`src/rtl/param_prio_arbiter.sv`:
```
// Priority arbiter with rotating tie-break, aging boost for starved requesters,
// and an optional hold that lets the current owner keep the grant.
module param_prio_arbiter #(
  parameter int N         = 4,
  parameter int PW        = 3,
  parameter int AGE_LIMIT = 8
) (
  input  logic                 clk,
  input  logic                 rst,
  input  logic [N-1:0]         req,
  input  logic [N*PW-1:0]      prios,
  input  logic                 hold,
  output logic [N-1:0]         gnt,
  output logic [$clog2(N)-1:0] gnt_idx,
  output logic                 valid,
  output logic [N-1:0]         starve
);

  localparam int IW = $clog2(N);
  localparam int AW = (AGE_LIMIT > 0) ? $clog2(AGE_LIMIT + 1) : 1;
  localparam int EW = PW + 1;

  logic [AW-1:0] age [N];
  logic [IW-1:0] ptr;

  logic [N-1:0]  boost;
  logic [EW-1:0] eff [N];
  logic [EW-1:0] max_eff;
  logic          win_found;
  logic [IW-1:0] win_idx;
  logic [IW:0]   scan_sum;
  logic          keep;
  logic [N-1:0]  gnt_next;

  // Boost is the MSB of the effective priority, so a starved requester beats
  // any unboosted one and boosted ties fall back to the rotating pointer.
  always_comb begin
    for (int i = 0; i < N; i++) begin
      boost[i] = (AGE_LIMIT != 0) && (age[i] == AW'(AGE_LIMIT));
      eff[i]   = {boost[i], prios[i*PW +: PW]};
    end
  end

  always_comb begin
    max_eff = '0;
    for (int i = 0; i < N; i++) begin
      if (req[i] && (eff[i] > max_eff)) max_eff = eff[i];
    end
  end

  // First candidate at or after ptr, wrapping N-1 -> 0.
  always_comb begin
    win_found = 1'b0;
    win_idx   = '0;
    scan_sum  = '0;
    for (int k = 0; k < N; k++) begin
      scan_sum = {1'b0, ptr} + (IW+1)'(k);
      if (scan_sum >= (IW+1)'(N)) scan_sum = scan_sum - (IW+1)'(N);
      if (!win_found && req[scan_sum[IW-1:0]] && (eff[scan_sum[IW-1:0]] == max_eff)) begin
        win_found = 1'b1;
        win_idx   = scan_sum[IW-1:0];
      end
    end
  end

  always_comb begin
    keep     = hold && |(gnt & req);
    gnt_next = '0;
    if (keep)           gnt_next = gnt;
    else if (win_found) gnt_next = N'(1) << win_idx;
  end

  always_ff @(posedge clk or posedge rst) begin
    if (rst) begin
      gnt     <= '0;
      gnt_idx <= '0;
      ptr     <= '0;
      for (int i = 0; i < N; i++) age[i] <= '0;
    end else begin
      gnt <= gnt_next;
      if (!keep && win_found) begin
        gnt_idx <= win_idx;
        ptr     <= (win_idx == IW'(N - 1)) ? '0 : win_idx + 1'b1;
      end
      for (int i = 0; i < N; i++) begin
        if (gnt_next[i] || !req[i])        age[i] <= '0;
        else if (age[i] != AW'(AGE_LIMIT)) age[i] <= age[i] + 1'b1;
      end
    end
  end

  assign valid  = |gnt;
  assign starve = boost;

endmodule

```
`config.mk`:
```
export PLATFORM = asap7
export DESIGN_NAME = param_prio_arbiter
export DESIGN_NICKNAME = d
export VERILOG_FILES = /design/src/rtl/param_prio_arbiter.sv
export SDC_FILE = /design/constraint.sdc
export NUM_CORES = 1
export LEC_CHECK = 0
export BUFFER_PORTS_ARGS = -buffer_cell BUFx4_ASAP7_75t_R
export CAP_MARGIN = 5
export CORE_MARGIN = 1
export CORE_UTILIZATION = 55
export CORNER = WC
export DETAILED_ROUTE_END_ITERATION = 10
export GPL_TIMING_DRIVEN = 0
export HOLD_SLACK_MARGIN = 6.0
export PLACE_DENSITY = 0.76
export SKIP_LAST_GASP = 1
export SLEW_MARGIN = 40
export SYNTH_ARGS = -nofsm -noshare
export SYNTH_HDL_FRONTEND = slang
export SYNTH_SLANG_ARGS = --single-unit
```
`constraint.sdc`:
```
# times in ps, capacitances in fF
create_clock -name clk -period 1340 [get_ports clk]
set_input_delay 268 -clock clk [delete_from_list [all_inputs] [get_ports clk]]
set_output_delay 268 -clock clk [all_outputs]
set_load 0.5 [all_outputs]
```
# Yosys cells after proc, flatten, opt, wreduce, memory -nomap -nowiden
# Cells that the tools add are included.
classes:
  bitwise: 5
  order_cmp: 16
  eq_ne: 13
  addsub: 12
  div: 0
  mul: 0
  muxes: 47
  reduce_logical: 31
  shift: 1
ops:
  columns: ["cell", "n"]
  rows:
  - ["4-bit two-way mux", 22]
  - ["4-bit binary-select mux with 2-bit select", 4]
  - ["3-bit greater-or-equal comparator, second input constant", 7]
  - ["2-bit two-way mux", 9]
  - ["4-bit by 1-bit adder with 4-bit output, second input constant", 4]
  - ["4-bit equality test", 4]
  - ["4-bit equality test, second input constant", 4]
  - ["4-bit inequality test, second input constant", 4]
  - ["1-bit logical AND", 13]
  - ["4-bit > comparator", 3]
  - ["2-bit by 3-bit less-than comparator with 1-bit output, second input constant", 4]
  - ["2-bit NOT with 3-bit output", 4]
  - ["1-bit binary-select mux with 2-bit select", 4]
  - ["1-bit logical NOT", 8]
  - ["1-bit two-way mux", 8]
  - ["2-bit nonzero test", 4]
  - ["4-bit OR reduction", 2]
  - ["2-bit by 1-bit subtractor with 2-bit output, second input constant", 4]
  - ["2-bit by 2-bit adder with 3-bit output, second input constant", 2]
  - ["4-bit bitwise AND", 1]
  - ["4-bit by 1-bit > comparator with 1-bit output, second input constant", 1]
  - ["1-bit logical OR", 4]
  - ["1-bit by 2-bit left shift with 4-bit output, first input constant", 1]
  - ["2-bit by 1-bit adder with 3-bit output, second input constant", 1]
  - ["3 further kinds", 3]
word_totals:
  regBits: 24
  ram_bits: 0
  input_bits: 19
  mem_bits_ro: 0
  latch_bits: 0
  wordCells: 132
  output_inout_bits: 11
  n_memories: 0

# Depth between registers and ports, before layout
# Gate-level depths: netlist of the first run.
depth:
  word_depth: 33
  depth_mapped: 19
  depth_no_buf: 17

# Worst setup path after synthesis of the first run
# OpenSTA, ideal clock, no wires.
synth_timing:
  kind: "in2reg"
  start: "in req[0]"
  end: "reg age[0] in the netlist's numbering"
  setup_slack_ps: 169.6
  setup_ps: 33.3
  arrival_ps: 1137.1
  n_path_buf: 1
  cell_stages: 17
  required_ps: 1306.7
  path_cell_list: "INVx2 > OR5x1 > AND2x2 > AO221x1 > OR4x1 > AO211x2 > NAND2x1 > AOI221x1 > AO211x2 > OA211x2 > XOR2x1 > OR3x1 > AO32x1 > OR4x2 > OAI21x1 > OA211x2 > BUFx2"
synth_between:
  elab_chain_len: 31
  elab_cells_between_ends: 50
  classes_between: "order compare (3); eq/ne (4); shift (1); mux (23); bitwise (1); reduce/logical (18)"
synth_lines:
  columns: ["element", "line", "rtl"]
  rows:
  - ["start: declaration", "10", "input logic [N-1:0] req,"]
  - ["1-bit logical AND", "47", "if (req[i] && (eff[i] > max_eff)) max_eff = eff[i];"]
  - ["4-bit two-way mux", "47", null]
  - ["4-bit > comparator", "47", null]
  - ["1-bit logical AND", "47", null]
  - ["4-bit two-way mux", "47", null]
  - ["4-bit > comparator", "47", null]
  - ["1-bit logical AND", "47", null]
  - ["4-bit two-way mux", "47", null]
  - ["[... 14 more ...]", null, null]
  - ["1-bit logical NOT", "59", "if (!win_found && req[scan_sum[IW-1:0]] && (eff[scan_sum[IW-1:0]] == max_eff)) begin"]
  - ["1-bit logical AND (2 in series)", "59", null]
  - ["2-bit two-way mux", "59", null]
  - ["1-bit by 2-bit left shift with 4-bit output", "70", "else if (win_found) gnt_next = N'(1) << win_idx;"]
  - ["4-bit two-way mux", "70", null]
  - ["4-bit two-way mux (*)", "69", "if (keep) gnt_next = gnt;"]
  - ["1-bit logical OR (*)", "86", "if (gnt_next[i] || !req[i]) age[i] <= '0;"]
  - ["4-bit two-way mux or 2-bit nonzero test (tied branches)", null, null]
  - ["end signal: indexed assignment", "86", null]
  - ["end: declaration", "23", "logic [AW-1:0] age [N];"]
# Mark *: on every way between the ends. The rest lies on a longest branch, timed or not. The select of a mux whose other input is x is not followed.
# A chain may end at the register's enable or synchronous reset.

# Worst setup path after layout of the first run
layout_timing:
  start: "in req[0]"
  end: "reg ptr[1]"
layout_between:
  elab_chain_len: 28
  elab_cells_between_ends: 49
  classes_between: "add/sub (1); order compare (3); eq/ne (5); mux (21); bitwise (1); reduce/logical (18)"
layout_lines:
  columns: ["element", "line", "rtl"]
  rows:
  - ["1-bit logical AND", "47", null]
  - ["4-bit two-way mux", "47", null]
  - ["4-bit > comparator", "47", null]
  - ["1-bit logical AND", "47", null]
  - ["4-bit two-way mux", "47", null]
  - ["4-bit > comparator", "47", null]
  - ["1-bit logical AND", "47", null]
  - ["4-bit two-way mux", "47", null]
  - ["[... 10 more ...]", null, null]
  - ["1-bit logical NOT", "59", null]
  - ["1-bit logical AND (2 in series)", "59", null]
  - ["1-bit two-way mux", "59", null]
  - ["1-bit logical NOT", "59", null]
  - ["1-bit logical AND (2 in series)", "59", null]
  - ["2-bit two-way mux", "59", null]
  - ["2-bit by 1-bit adder with 2-bit output or 2-bit equality test (tied branches)", "83", "ptr <= (win_idx == IW'(N - 1)) ? '0 : win_idx + 1'b1;"]
  - ["2-bit two-way mux", "83", null]
  - ["end signal: assignment", "83", null]
  - ["end: declaration", "24", "logic [IW-1:0] ptr;"]
# Parallel ways exist; a longest one is shown, timed or not. The select of a mux whose other input is x is not followed.

==> results of run 1 <==
[critical path, delay by kind of cell]
kind | cells | cell delay (ps)
xor gates and xnor gates | 1 | 48
AOI/OAI and AO/OA | 8 | 447
and+or+nand+nor | 6 | 400
buffers and inverters | 3 | 72
[state kept, by name, indices dropped and copies added (netlist names)]
signal / count
ptr: 2
gnt: 4
age: 16
gnt_idx: 2
[cell families after synthesis]
kind of cell              count (synthesis)  share of synthesized area
DFF                                      24                      0.206
AOI/OAI and AO/OA                       115                      0.324
and+or+nand+nor                         139                      0.303
xor gates and xnor gates                 17                     0.0623
buffers and inverters                    69                      0.104
other                                     1                   0.000989
[stage by stage]
stage | util | setup slack (ps) | area [µm²] | hold WS [ps] | total power [W]
floorplan | - | 170 | 45.2 | 100 | 0.000128
detailed placement | 0.648 | 74.4 | 49.8 | 106 | 0.000145
CTS | 0.651 | 157 | 50.1 | 104 | 0.000152
global placement | 0.647 | 74.0 | 49.8 | 104 | 0.000143
finish | 0.651 | 150 | 50.1 | 102 | 0.000152
global route | 0.651 | 121 | 50.1 | 108 | 0.000158
[where the power goes]
part	internal, W	switching (W)	leakage, nW
Sequential	0.0000221	0.00000561	49.6
Clock	0.00000209	0.00000533	3.89
Combinational	0.0000616	0.0000551	487
Total	0.0000858	0.0000661	541
[worst paths after layout]
path	from	to	cells past startpoint
min in group asynchronous	rst	age[2]	2
hold reg to reg	gnt_idx[1]	gnt_idx[1]	2
max in group asynchronous	rst	age[14]	2
hold / removal	gnt_idx[1]	gnt_idx[1]	2
setup reg to reg	age[13]	ptr[1]	17
setup / recovery	req[0]	ptr[1]	18
[cell type report]
| cell class | instances | area (µm²) |
|---|---|---|
| Inverter | 48 | 2.20 |
| Clock buffer | 3 | 0.219 |
| Sequential cell | 24 | 9.10 |
| Clock inverter | 1 | 0.0729 |
| Tap cell | 64 | 1.87 |
| Fill cell | 460 | 26.8 |
| Timing Repair Buffer | 27 | 2.76 |
| Tie cell | 24 | 1.05 |
| Buffer | 21 | 2.42 |
| Multi-Input combinational cell | 271 | 30.5 |
[cells in the final DEF (no fill, tap or decap), types with 9 or more instances in the layout]
cell type | synthesis | final
AND2x2_ASAP7_75t_R | 30 | 30
AND3x1_ASAP7_75t_R | 13 | 13
AO21x1_ASAP7_75t_R | 32 | 32
BUFx2_ASAP7_75t_R | 9 | 12
BUFx4_ASAP7_75t_R | 1 | 28
DFFASRHQNx1_ASAP7_75t_R | 24 | 24
INVx1_ASAP7_75t_R | 45 | 44
NAND2x1_ASAP7_75t_R | 31 | 31
NOR2x1_ASAP7_75t_R | 9 | 9
OA211x2_ASAP7_75t_R | 11 | 11
OA21x2_ASAP7_75t_R | 22 | 22
OAI21x1_ASAP7_75t_R | 11 | 11
OR3x1_ASAP7_75t_R | 9 | 9
OR4x1_ASAP7_75t_R | 11 | 11
TIEHIx1_ASAP7_75t_R | 1 | 24
XNOR2x2_ASAP7_75t_R | 10 | 10
[routing by layer]
layer  vias up  part of all wire  track usage
M7           -                 0            0
M6           0                 0            0
M5           0             0.021       0.0166
M4          22             0.076       0.0156
M3         192              0.50        0.183
M2        1959              0.40        0.216
M1        1387                 -            -
==> run_summary.xml, run 1 <==
<?xml version="1.0" encoding="UTF-8"?>
<metrics>
  <group name="run_status">
    <metric name="run_status" unit="">completed</metric>
  </group>
  <group name="routing">
    <metric name="vias_after_detailed_routing" unit="">3560</metric>
    <metric name="avgViaCountPerCell" unit="">7.37</metric>
    <metric name="drt_pre_antenna_iters" unit="">2</metric>
    <metric name="routed_wl" unit="µm">895</metric>
    <metric name="drt-m2-wl" unit="µm">360</metric>
    <metric name="route.antenna.remaining_nets" unit="">0</metric>
    <metric name="drt_iter0_markers" unit="">73</metric>
    <metric name="drt-wirelength-per-cell" unit="µm">1.85</metric>
    <metric name="m3_length" unit="µm">447</metric>
    <metric name="m4RoutedLength" unit="µm">68</metric>
    <metric name="drc_errors" unit="">0</metric>
  </group>
  <group name="setup_path">
    <metric name="worstPathMaxFanout" unit="">7</metric>
    <metric name="critPathRequiredTime" unit="ps">1392</metric>
    <metric name="r2r_setup_slk" unit="ps">240</metric>
    <metric name="kind_of_capture_point_of_the_worst_setup_path" unit="">flip-flop</metric>
    <metric name="critical-path-slowest-cell" unit="">OR5x1_ASAP7_75t_R</metric>
    <metric name="ordered_cell_list_for_the_critical_path" unit="">BUFx4 &gt; INVx2 &gt; OR5x1 &gt; AND2x2 &gt; AO221x1 &gt; OR4x1 &gt; AO211x2 &gt; NAND2x1 &gt; AOI221x1 &gt; AO211x2 &gt; OA211x2 &gt; XOR2x1 &gt; OR3x1 &gt; AO32x1 &gt; OR4x2 &gt; OAI21x1 &gt; OA211x2 &gt; BUFx6f</metric>
    <metric name="worst_setup_path_start_kind" unit="">primary input</metric>
    <metric name="critPathArrivalTime" unit="ps">1241</metric>
    <metric name="timing.setup.critical_path_class" unit="">in2reg</metric>
    <metric name="critPathMaxStageDelay" unit="ps">95</metric>
  </group>
  <group name="sta">
    <metric name="timing.slew.headroom" unit="">0.489</metric>
    <metric name="final_setup_violations" unit="">0</metric>
    <metric name="final-max-slew-violation-count" unit="">0</metric>
    <metric name="final_hold_violating_endpoints" unit="">0</metric>
    <metric name="max_freq" unit="MHz">841</metric>
    <metric name="fin_tns_setup" unit="ps">0</metric>
    <metric name="fin_crit_sh" unit="">0.888</metric>
    <metric name="grt_setup_unrepaired" unit="">false</metric>
    <metric name="worstMarginPinSlew" unit="ps">163</metric>
    <metric name="finalCriticalPeriod" unit="ps">1190</metric>
    <metric name="skew" unit="ps">7.56</metric>
  </group>
  <group name="cells_and_area">
    <metric name="antenna_cells_inserted" unit="">0</metric>
    <metric name="post_route_cells_drive_above_1_share" unit="">0.391</metric>
    <metric name="number_of_nets_in_the_finished_design" unit="">439</metric>
    <metric name="syn_to_final_growth" unit="%">13.4</metric>
    <metric name="final_cell_count_no_fill" unit="">483</metric>
  </group>
  <group name="job">
    <metric name="max-cap-violations" unit="">0</metric>
  </group>
  <group name="global_routing">
    <metric name="grt_pass1_vias" unit="">3169</metric>
    <metric name="total_congestion_overflow_after_global_routing" unit="">0</metric>
    <metric name="grt_pass1_wl" unit="mm">1.44</metric>
    <metric name="gr-usage-all-layers" unit="">0.0896</metric>
    <metric name="grt_start_max_net_pins" unit="">25</metric>
  </group>
  <group name="synth">
    <metric name="synth_sequential_area_ratio" unit="">0.206</metric>
    <metric name="synthMostInstantiatedCell" unit="">INVx1_ASAP7_75t_R</metric>
    <metric name="yosysWarningCount" unit="">1</metric>
    <metric name="post_synth.cell_area_avg" unit="µm²">0.121</metric>
    <metric name="yosys_register_bits" unit="">24</metric>
    <metric name="synthDominantCellAreaShare" unit="">0.206</metric>
    <metric name="asyncSetResetFlopFracSynth" unit="">1.00</metric>
    <metric name="synth-main-ff-cell" unit="">DFFASRHQNx1_ASAP7_75t_R</metric>
    <metric name="yosys.area.top_type" unit="">DFFASRHQNx1_ASAP7_75t_R</metric>
    <metric name="yosys.cell_types.count" unit="">47</metric>
    <metric name="synth_top_cells_by_count" unit="">INVx1_ASAP7_75t_R (45), AO21x1_ASAP7_75t_R (32), NAND2x1_ASAP7_75t_R (31)</metric>
    <metric name="post_synth_instance_area" unit="µm²">44.2</metric>
    <metric name="synth_area_leaders" unit="">DFFASRHQNx1_ASAP7_75t_R (21%), AO21x1_ASAP7_75t_R (6.3%), NAND2x1_ASAP7_75t_R (6.1%), AND2x2_ASAP7_75t_R (5.9%), OA21x2_ASAP7_75t_R (5.1%)</metric>
    <metric name="netlist_instances" unit="">365</metric>
  </group>
  <group name="cts">
    <metric name="clkSlewWorstSetupHoldPaths" unit="ps">66</metric>
    <metric name="clock_tree.buffer_depth" unit="">2</metric>
    <metric name="cts.root.buffer_cell" unit="">BUFx2_ASAP7_75t_R</metric>
    <metric name="worst_skew_pair.late_latency" unit="ps">76</metric>
    <metric name="cts.htree.levels" unit="">1</metric>
    <metric name="tritoncts_clock_tree" unit="">built</metric>
    <metric name="tritoncts_num_sinks" unit="">24</metric>
    <metric name="hold_buffer_count_at_cts" unit="">0</metric>
    <metric name="postCtsSetupBuffers" unit="">0</metric>
    <metric name="cts.repair.resized" unit="">0</metric>
    <metric name="cts_made_buffers" unit="">3</metric>
  </group>
  <group name="floorplan">
    <metric name="die_footprint" unit="µm²">120</metric>
    <metric name="io_pins" unit="">30</metric>
    <metric name="start_util" unit="">0.574</metric>
    <metric name="core-area" unit="µm²">77.0</metric>
    <metric name="fp.dieW" unit="µm">11.0</metric>
    <metric name="rows" unit="">32</metric>
    <metric name="die_height" unit="µm">11.0</metric>
  </group>
  <group name="pwr">
    <metric name="static-leakage-power" unit="nW">541</metric>
    <metric name="power_per_cell_area" unit="nW/µm²">3040</metric>
    <metric name="max-vdd-ir-drop" unit="mV">1.10</metric>
  </group>
  <group name="placement">
    <metric name="finalWeightedCongestion" unit="">0.579</metric>
    <metric name="cell_total_after_placement" unit="">479</metric>
    <metric name="hpwl" unit="µm">730</metric>
    <metric name="port_buffers" unit="">27</metric>
  </group>
  <group name="worst_hold_path">
    <metric name="hold_path.class" unit="">reg2reg</metric>
  </group>
</metrics>
Note: power is estimated with default switching activity, not from simulation.
==> run 2, diff against run 1 <==
CELL_PAD_IN_SITES_DETAIL_PLACEMENT = 2   (was unset)
CELL_PAD_IN_SITES_GLOBAL_PLACEMENT = 2   (was unset)
CORE_UTILIZATION = 40   (was 55)
PLACE_DENSITY = unset   (was 0.76)
PLACE_DENSITY_LB_ADDON = 0.1   (was unset)
==> run_summary.xml, run 2 (synthesis results as in run 1) <==
<?xml version="1.0" encoding="UTF-8"?>
<metrics>
  <group name="cts">
    <metric name="clkSlewWorstSetupHoldPaths" unit="ps">65</metric>
    <metric name="cts_made_buffers" unit="">3</metric>
    <metric name="tritoncts_clock_tree" unit="">built</metric>
    <metric name="hold_buffer_count_at_cts" unit="">0</metric>
    <metric name="tritoncts_num_sinks" unit="">24</metric>
    <metric name="cts.repair.resized" unit="">0</metric>
    <metric name="clock_tree.buffer_depth" unit="">2</metric>
    <metric name="postCtsSetupBuffers" unit="">0</metric>
    <metric name="cts.root.buffer_cell" unit="">BUFx2_ASAP7_75t_R</metric>
    <metric name="cts.htree.levels" unit="">1</metric>
    <metric name="worst_skew_pair.late_latency" unit="ps">76</metric>
  </group>
  <group name="pwr">
    <metric name="cellInternalPower" unit="W">0.0000860</metric>
    <metric name="total_switching_power" unit="W">0.0000674</metric>
    <metric name="pwr-share-clk" unit="">0.048</metric>
    <metric name="sequentialPowerShare" unit="">0.181</metric>
    <metric name="static-leakage-power" unit="nW">546</metric>
    <metric name="power_per_cell_area" unit="nW/µm²">3030</metric>
    <metric name="power.share.switching" unit="">0.438</metric>
    <metric name="max-vdd-ir-drop" unit="mV">1.28</metric>
    <metric name="power_frac_comb" unit="">0.770</metric>
  </group>
  <group name="routing">
    <metric name="routed_wl" unit="mm">1.07</metric>
    <metric name="route.antenna.remaining_nets" unit="">0</metric>
    <metric name="avgViaCountPerCell" unit="">7.04</metric>
    <metric name="vias_after_detailed_routing" unit="">3499</metric>
    <metric name="drc_errors" unit="">0</metric>
    <metric name="drt_pre_antenna_iters" unit="">4</metric>
    <metric name="drt_iter0_markers" unit="">49</metric>
    <metric name="drt-wirelength-per-cell" unit="µm">2.16</metric>
  </group>
  <group name="setup_path">
    <metric name="worstPathMaxFanout" unit="">7</metric>
    <metric name="timing.setup.critical_path_class" unit="">in2reg</metric>
    <metric name="worstPathBufferInverterCount" unit="">3</metric>
    <metric name="r2r_end" unit="">age[0]</metric>
    <metric name="critPathMaxStageDelay" unit="ps">96</metric>
    <metric name="kind_of_capture_point_of_the_worst_setup_path" unit="">flip-flop</metric>
    <metric name="critical-path-slowest-cell" unit="">OR5x1_ASAP7_75t_R</metric>
    <metric name="r2r_setup_slk" unit="ps">227</metric>
    <metric name="critPathRequiredTime" unit="ps">1390</metric>
    <metric name="critPathArrivalTime" unit="ps">1252</metric>
    <metric name="worst_r2r_startpoint" unit="">age[13]</metric>
    <metric name="worst_setup_path_start_kind" unit="">primary input</metric>
    <metric name="reg2regPathDepth" unit="">17</metric>
    <metric name="ordered_cell_list_for_the_critical_path" unit="">BUFx4 &gt; INVx2 &gt; OR5x1 &gt; AND2x2 &gt; AO221x1 &gt; OR4x1 &gt; AO211x2 &gt; NAND2x1 &gt; AOI221x1 &gt; AO211x2 &gt; OA211x2 &gt; XOR2x1 &gt; OR3x1 &gt; AO32x1 &gt; OR4x2 &gt; OAI21x1 &gt; OA211x2 &gt; BUFx2</metric>
    <metric name="path_delay_family" unit="">compound AO/OA/AOI/OAI gates</metric>
  </group>
  <group name="job">
    <metric name="max-cap-violations" unit="">0</metric>
  </group>
  <group name="cells_and_area">
    <metric name="syn_to_final_growth" unit="%">14.9</metric>
    <metric name="antenna_cells_inserted" unit="">0</metric>
    <metric name="post_route_cells_drive_above_1_share" unit="">0.394</metric>
    <metric name="biggestRegsByFlops" unit="">age: 16 flops, gnt: 4 flops</metric>
    <metric name="reg_with_most_ffs" unit="">age</metric>
    <metric name="layout.cells.most_common" unit="">INVx1_ASAP7_75t_R</metric>
    <metric name="largest_register_ff_count" unit="">16</metric>
    <metric name="number_of_nets_in_the_finished_design" unit="">441</metric>
    <metric name="most_frequent_cells_in_the_layout" unit="">INVx1_ASAP7_75t_R (44), AO21x1_ASAP7_75t_R (32), NAND2x1_ASAP7_75t_R (31)</metric>
  </group>
  <group name="floorplan">
    <metric name="start_util" unit="">0.411</metric>
    <metric name="core-area" unit="µm²">107</metric>
    <metric name="rows" unit="">38</metric>
    <metric name="die_height" unit="µm">12.5</metric>
    <metric name="fp.dieW" unit="µm">12.5</metric>
    <metric name="die_footprint" unit="µm²">157</metric>
    <metric name="io_pins" unit="">30</metric>
  </group>
  <group name="sta">
    <metric name="timing.slew.headroom" unit="">0.554</metric>
    <metric name="grt_setup_unrepaired" unit="">false</metric>
    <metric name="final-max-slew-violation-count" unit="">0</metric>
    <metric name="postLayoutSetupSlackWorst" unit="ps">137</metric>
    <metric name="worstMarginPinSlew" unit="ps">143</metric>
    <metric name="finalCriticalPeriod" unit="ps">1203</metric>
    <metric name="fin_tns_setup" unit="ps">0</metric>
    <metric name="fin_crit_sh" unit="">0.898</metric>
    <metric name="final_hold_violating_endpoints" unit="">0</metric>
    <metric name="final_setup_violations" unit="">0</metric>
    <metric name="skew" unit="ps">8.58</metric>
    <metric name="max_freq" unit="MHz">831</metric>
  </group>
  <group name="worst_hold_path">
    <metric name="worstHoldEndpoint" unit="">gnt_idx[1]</metric>
    <metric name="hold_path.class" unit="">reg2reg</metric>
    <metric name="hold_path.startpoint" unit="">gnt_idx[1]</metric>
    <metric name="timing.hold.worst_path_depth" unit="">2</metric>
  </group>
  <group name="global_routing">
    <metric name="gr-usage-all-layers" unit="">0.0864</metric>
    <metric name="grt_pass1_wl" unit="mm">1.73</metric>
    <metric name="grt_start_max_net_pins" unit="">15</metric>
    <metric name="grt_pass1_vias" unit="">3506</metric>
    <metric name="total_congestion_overflow_after_global_routing" unit="">0</metric>
  </group>
  <group name="placement">
    <metric name="finalWeightedCongestion" unit="">0.553</metric>
    <metric name="hpwl" unit="µm">892</metric>
    <metric name="port_buffers" unit="">27</metric>
    <metric name="dp_worst_setup_slack" unit="ps">51.2</metric>
  </group>
  <group name="run_status">
    <metric name="run_status" unit="">completed</metric>
  </group>
</metrics>
==> run 2: changes by cell type in the layout (fill, tap and decap cells not counted) <==
| cell | before | now |
|---|---|---|
| BUFx6f_ASAP7_75t_R | 3 | 5 |
==> run 2: final cells by class <==
type,instances,area [µm²]
buffer,21,2.42
multi-input combinational,271,30.5
inverter,48,2.20
fill,763,56.7
tap,76,2.22
tie,24,1.05
timing repair buffer,29,3.05
sequential,24,9.10
clock buffer,3,0.219
clock inverter,1,0.0729
==> run 2: through the flow <==
| step | utilization | area (µm²) | total power [W] | cells | hold slack [ps] |
|---|---|---|---|---|---|
| after floorplan | - | 45.2 | 0.000128 | 388 | 100 |
| after global placement | 0.467 | 50.2 | 0.000145 | 491 | 104 |
| after detailed placement | 0.470 | 50.5 | 0.000147 | 493 | 105 |
| after CTS | 0.472 | 50.8 | 0.000155 | 497 | 104 |
| after global routing | 0.472 | 50.8 | 0.000161 | 497 | 107 |
| final | 0.472 | 50.8 | 0.000154 | 497 | 103 |
==> run 2: layer usage <==
layer | GRT usage | vias to the layer above | wire (µm)
M2 | 0.210 | 1979 | 467
M3 | 0.183 | 106 | 547
M7 | 0 | - | 0
M5 | 0.00889 | 0 | 13
M4 | 0.0135 | 23 | 43
M1 | - | 1391 | -
M6 | 0 | 0 | 0
==> run 2: worst max path at each step <==
stage                 from  endpoint  slack [ps]  cells after the start
finish              req[0]    age[0]         137                     18
global route        req[0]    age[2]          96                     18
CTS                 req[0]    age[0]         135                     18
detailed placement  req[0]    age[0]          51                     18
global placement    req[0]    ptr[1]          62                     18
floorplan           req[0]    age[0]         170                     17
==> run 2: worst min-delay path, cell delays in order, from the launching register on <==
cell                     delay, ps
DFFASRHQNx1_ASAP7_75t_R         98
NAND2x1_ASAP7_75t_R             17
OA21x2_ASAP7_75t_R              24
==> run 2: power groups by stage <==
stage	Combinational (W)	Sequential, W	Clock, W
CTS	0.000119	0.0000279	0.00000757
global route	0.000124	0.0000284	0.00000805
floorplan	0.000101	0.0000272	0
global placement	0.000117	0.0000282	0
detailed placement	0.000119	0.0000284	0
finish	0.000119	0.0000279	0.00000741
==> run 3, diff against run 2 <==
CORE_UTILIZATION = 36   (was 40)
clock period = 1050 ps   (was 1340 ps; I/O delays follow)
==> run_summary.xml, run 3 (synthesis results as in run 1) <==
<?xml version="1.0" encoding="UTF-8"?>
<metrics>
  <group name="run_status">
    <metric name="run_status" unit="">complete, but fails checks</metric>
    <metric name="violations" unit="">negative setup slack</metric>
  </group>
  <group name="floorplan">
    <metric name="io_pins" unit="">30</metric>
    <metric name="die_footprint" unit="µm²">171</metric>
    <metric name="rows" unit="">40</metric>
    <metric name="start_util" unit="">0.372</metric>
    <metric name="die_height" unit="µm">13.1</metric>
    <metric name="core-area" unit="µm²">119</metric>
    <metric name="fp.dieW" unit="µm">13.1</metric>
  </group>
  <group name="sta">
    <metric name="final-max-slew-violation-count" unit="">0</metric>
    <metric name="finalCriticalPeriod" unit="ps">1066</metric>
    <metric name="fin_crit_sh" unit="">1.02</metric>
    <metric name="skew" unit="ps">5.93</metric>
    <metric name="final_setup_violations" unit="">12</metric>
    <metric name="final_hold_violating_endpoints" unit="">0</metric>
    <metric name="grt_setup_unrepaired" unit="">true</metric>
    <metric name="holdWs" unit="ps">104</metric>
    <metric name="worstMarginPinSlew" unit="ps">124</metric>
    <metric name="max_freq" unit="MHz">938</metric>
    <metric name="postLayoutSetupSlackWorst" unit="ps">-15.8</metric>
    <metric name="timing.slew.headroom" unit="">0.613</metric>
  </group>
  <group name="setup_path">
    <metric name="critical-path-slowest-cell" unit="">OR5x1_ASAP7_75t_R</metric>
    <metric name="worstPathBufferInverterCount" unit="">5</metric>
    <metric name="worst_r2r_startpoint" unit="">age[9]</metric>
    <metric name="ordered_cell_list_for_the_critical_path" unit="">BUFx12f &gt; INVx8 &gt; OR5x1 &gt; AND2x2 &gt; AO221x1 &gt; OR4x1 &gt; AO211x2 &gt; AND4x2 &gt; AO221x1 &gt; BUFx6f &gt; AO211x2 &gt; OA211x2 &gt; XOR2x1 &gt; OR3x1 &gt; AO32x1 &gt; OR4x2 &gt; BUFx3 &gt; OA21x2 &gt; INVx1</metric>
    <metric name="worst_setup_path_start_kind" unit="">primary input</metric>
    <metric name="path_delay_family" unit="">simple AND/OR/NAND/NOR gates</metric>
    <metric name="reg2regPathDepth" unit="">19</metric>
    <metric name="r2r_setup_slk" unit="ps">-5</metric>
    <metric name="timing.setup.critical_path_class" unit="">in2reg</metric>
    <metric name="critPathArrivalTime" unit="ps">1117</metric>
    <metric name="critPathRequiredTime" unit="ps">1102</metric>
    <metric name="r2r_end" unit="">gnt[0]</metric>
    <metric name="critPathMaxStageDelay" unit="ps">86</metric>
    <metric name="worstPathMaxFanout" unit="">7</metric>
    <metric name="kind_of_capture_point_of_the_worst_setup_path" unit="">flip-flop</metric>
  </group>
  <group name="cts">
    <metric name="worst_skew_pair.late_latency" unit="ps">80</metric>
    <metric name="tritoncts_clock_tree" unit="">built</metric>
    <metric name="cts.htree.levels" unit="">1</metric>
    <metric name="cts.root.buffer_cell" unit="">BUFx4_ASAP7_75t_R</metric>
    <metric name="clkSlewWorstSetupHoldPaths" unit="ps">40</metric>
    <metric name="cts_made_buffers" unit="">3</metric>
    <metric name="clock_tree.buffer_depth" unit="">2</metric>
    <metric name="tritoncts_num_sinks" unit="">24</metric>
    <metric name="hold_buffer_count_at_cts" unit="">0</metric>
  </group>
  <group name="placement">
    <metric name="finalWeightedCongestion" unit="">0.530</metric>
    <metric name="cell_total_after_placement" unit="">497</metric>
    <metric name="port_buffers" unit="">27</metric>
    <metric name="hpwl" unit="µm">889</metric>
    <metric name="place_area" unit="µm²">51.0</metric>
  </group>
  <group name="pwr">
    <metric name="total_switching_power" unit="W">0.0000891</metric>
    <metric name="power.share.switching" unit="">0.432</metric>
    <metric name="pwr-share-clk" unit="">0.055</metric>
    <metric name="max-vdd-ir-drop" unit="mV">1.76</metric>
    <metric name="sequentialPowerShare" unit="">0.170</metric>
    <metric name="cellInternalPower" unit="W">0.000117</metric>
    <metric name="post-layout-total-power" unit="W">0.000206</metric>
    <metric name="power_frac_comb" unit="">0.775</metric>
    <metric name="power_per_cell_area" unit="nW/µm²">3860</metric>
    <metric name="static-leakage-power" unit="nW">591</metric>
  </group>
  <group name="cells_and_area">
    <metric name="antenna_cells_inserted" unit="">0</metric>
    <metric name="biggestRegsByFlops" unit="">age: 16 flops, gnt: 4 flops</metric>
    <metric name="fin_area" unit="µm²">53.4</metric>
    <metric name="most_frequent_cells_in_the_layout" unit="">INVx1_ASAP7_75t_R (44), AO21x1_ASAP7_75t_R (31), NAND2x1_ASAP7_75t_R (30), AND2x2_ASAP7_75t_R (30), BUFx4_ASAP7_75t_R (30)</metric>
    <metric name="ff_latch_area" unit="µm²">9.10</metric>
    <metric name="multi_input_comb_area" unit="µm²">31.0</metric>
    <metric name="syn_to_final_growth" unit="%">20.8</metric>
    <metric name="reg_with_most_ffs" unit="">age</metric>
    <metric name="post_route_cells_drive_above_1_share" unit="">0.434</metric>
    <metric name="fillers" unit="">802</metric>
    <metric name="number_of_nets_in_the_finished_design" unit="">462</metric>
    <metric name="final_cell_count_no_fill" unit="">522</metric>
    <metric name="layout.cells.most_common" unit="">INVx1_ASAP7_75t_R</metric>
    <metric name="largest_register_ff_count" unit="">16</metric>
  </group>
  <group name="routing">
    <metric name="drc_errors" unit="">0</metric>
    <metric name="route.antenna.remaining_nets" unit="">0</metric>
    <metric name="drt-wirelength-per-cell" unit="µm">2.19</metric>
    <metric name="routed_wl" unit="mm">1.14</metric>
    <metric name="avgViaCountPerCell" unit="">7.07</metric>
    <metric name="drt_pre_antenna_iters" unit="">2</metric>
    <metric name="vias_after_detailed_routing" unit="">3691</metric>
    <metric name="drt_iter0_markers" unit="">53</metric>
  </group>
  <group name="job">
    <metric name="max-cap-violations" unit="">0</metric>
  </group>
  <group name="worst_hold_path">
    <metric name="timing.hold.worst_path_depth" unit="">2</metric>
    <metric name="hold_path.class" unit="">reg2reg</metric>
    <metric name="hold_path.startpoint" unit="">gnt_idx[1]</metric>
    <metric name="worstHoldEndpoint" unit="">gnt_idx[1]</metric>
  </group>
  <group name="global_routing">
    <metric name="grt_start_max_net_pins" unit="">15</metric>
    <metric name="total_congestion_overflow_after_global_routing" unit="">0</metric>
    <metric name="gr-usage-all-layers" unit="">0.0814</metric>
    <metric name="grt_pass1_wl" unit="mm">1.79</metric>
    <metric name="grt_pass1_vias" unit="">3526</metric>
  </group>
</metrics>
[run 3: changes by cell type in the layout (fill, tap and decap cells not counted), moves of 2 or more]
| cell | before | now |
|---|---|---|
| AND5x1_ASAP7_75t_R | 7 | 5 |
| AND5x2_ASAP7_75t_R | 0 | 2 |
| BUFx2_ASAP7_75t_R | 12 | 21 |
| BUFx3_ASAP7_75t_R | 0 | 9 |
| BUFx4_ASAP7_75t_R | 28 | 30 |
[run 3: how the worst max path moves through the flow]
| stage | from | to | slack, ps | cells past startpoint |
|---|---|---|---|---|
| finish | req[0] | gnt[0] | -16 | 19 |
| global route | req[0] | gnt[0] | -36 | 21 |
| CTS | req[0] | ptr[1] | -24 | 19 |
| detailed placement | req[0] | age[1] | -152 | 18 |
| global placement | req[0] | ptr[1] | -148 | 18 |
| floorplan | req[0] | ptr[1] | -41 | 18 |
[run 3: layer usage]
metal	part of all wire	GRT usage	routed length [µm]
M7	0	0	0
M6	0	0	0
M5	0.013	0.00685	15
M4	0.031	0.0116	35
M3	0.51	0.173	578
M2	0.45	0.200	511
[run 3: worst register-to-register path: cells and delay by family (launching register included)]
kind | cells | stage delay, ps
flip-flops | 1 | 110
XOR/XNOR | 1 | 50
AO/OA/AOI/OAI | 8 | 387
buffers and inverters | 5 | 151
AND/OR/NAND/NOR | 5 | 329
[run 3: area by class of cell]
cell class                      count  area share
Multi-Input combinational cell    271       0.579
Sequential cell                    24       0.170
Timing Repair Buffer               55      0.0993
Tap cell                           80      0.0437
Inverter                           48      0.0428
Buffer                             16      0.0377
Tie cell                           24      0.0197
Clock buffer                        3     0.00573
Clock inverter                      1     0.00136
[run 3: what timing repair did]
action | in CTS | in global routing
pin swaps | 28 | 23
setup buffers | 19 | 7
endpoints found under the hold margin | 0 | 0
setup endpoints to repair | 20 | 23
gates resized for setup | 8 | 5
[run 3: metrics by stage]
| step | TNS, ps | setup WS (ps) | util |
|---|---|---|---|
| floorplan | -386 | -40.5 | - |
| global placement | -2801 | -148 | 0.426 |
| detailed placement | -2914 | -152 | 0.429 |
| CTS | -196 | -24.0 | 0.444 |
| global route | -426 | -36.3 | 0.449 |
| finish | -74.7 | -15.8 | 0.449 |
[run 3: power by group through the flow]
stage	logic, W	clock network [W]	registers, W
2_1_floorplan	0.000129	0	0.0000347
3_3_place_gp	0.000150	0	0.0000361
3_5_place_dp	0.000152	0	0.0000361
4_1_cts	0.000156	0.0000115	0.0000356
5_1_grt	0.000168	0.0000121	0.0000358
6_report	0.000160	0.0000113	0.0000351
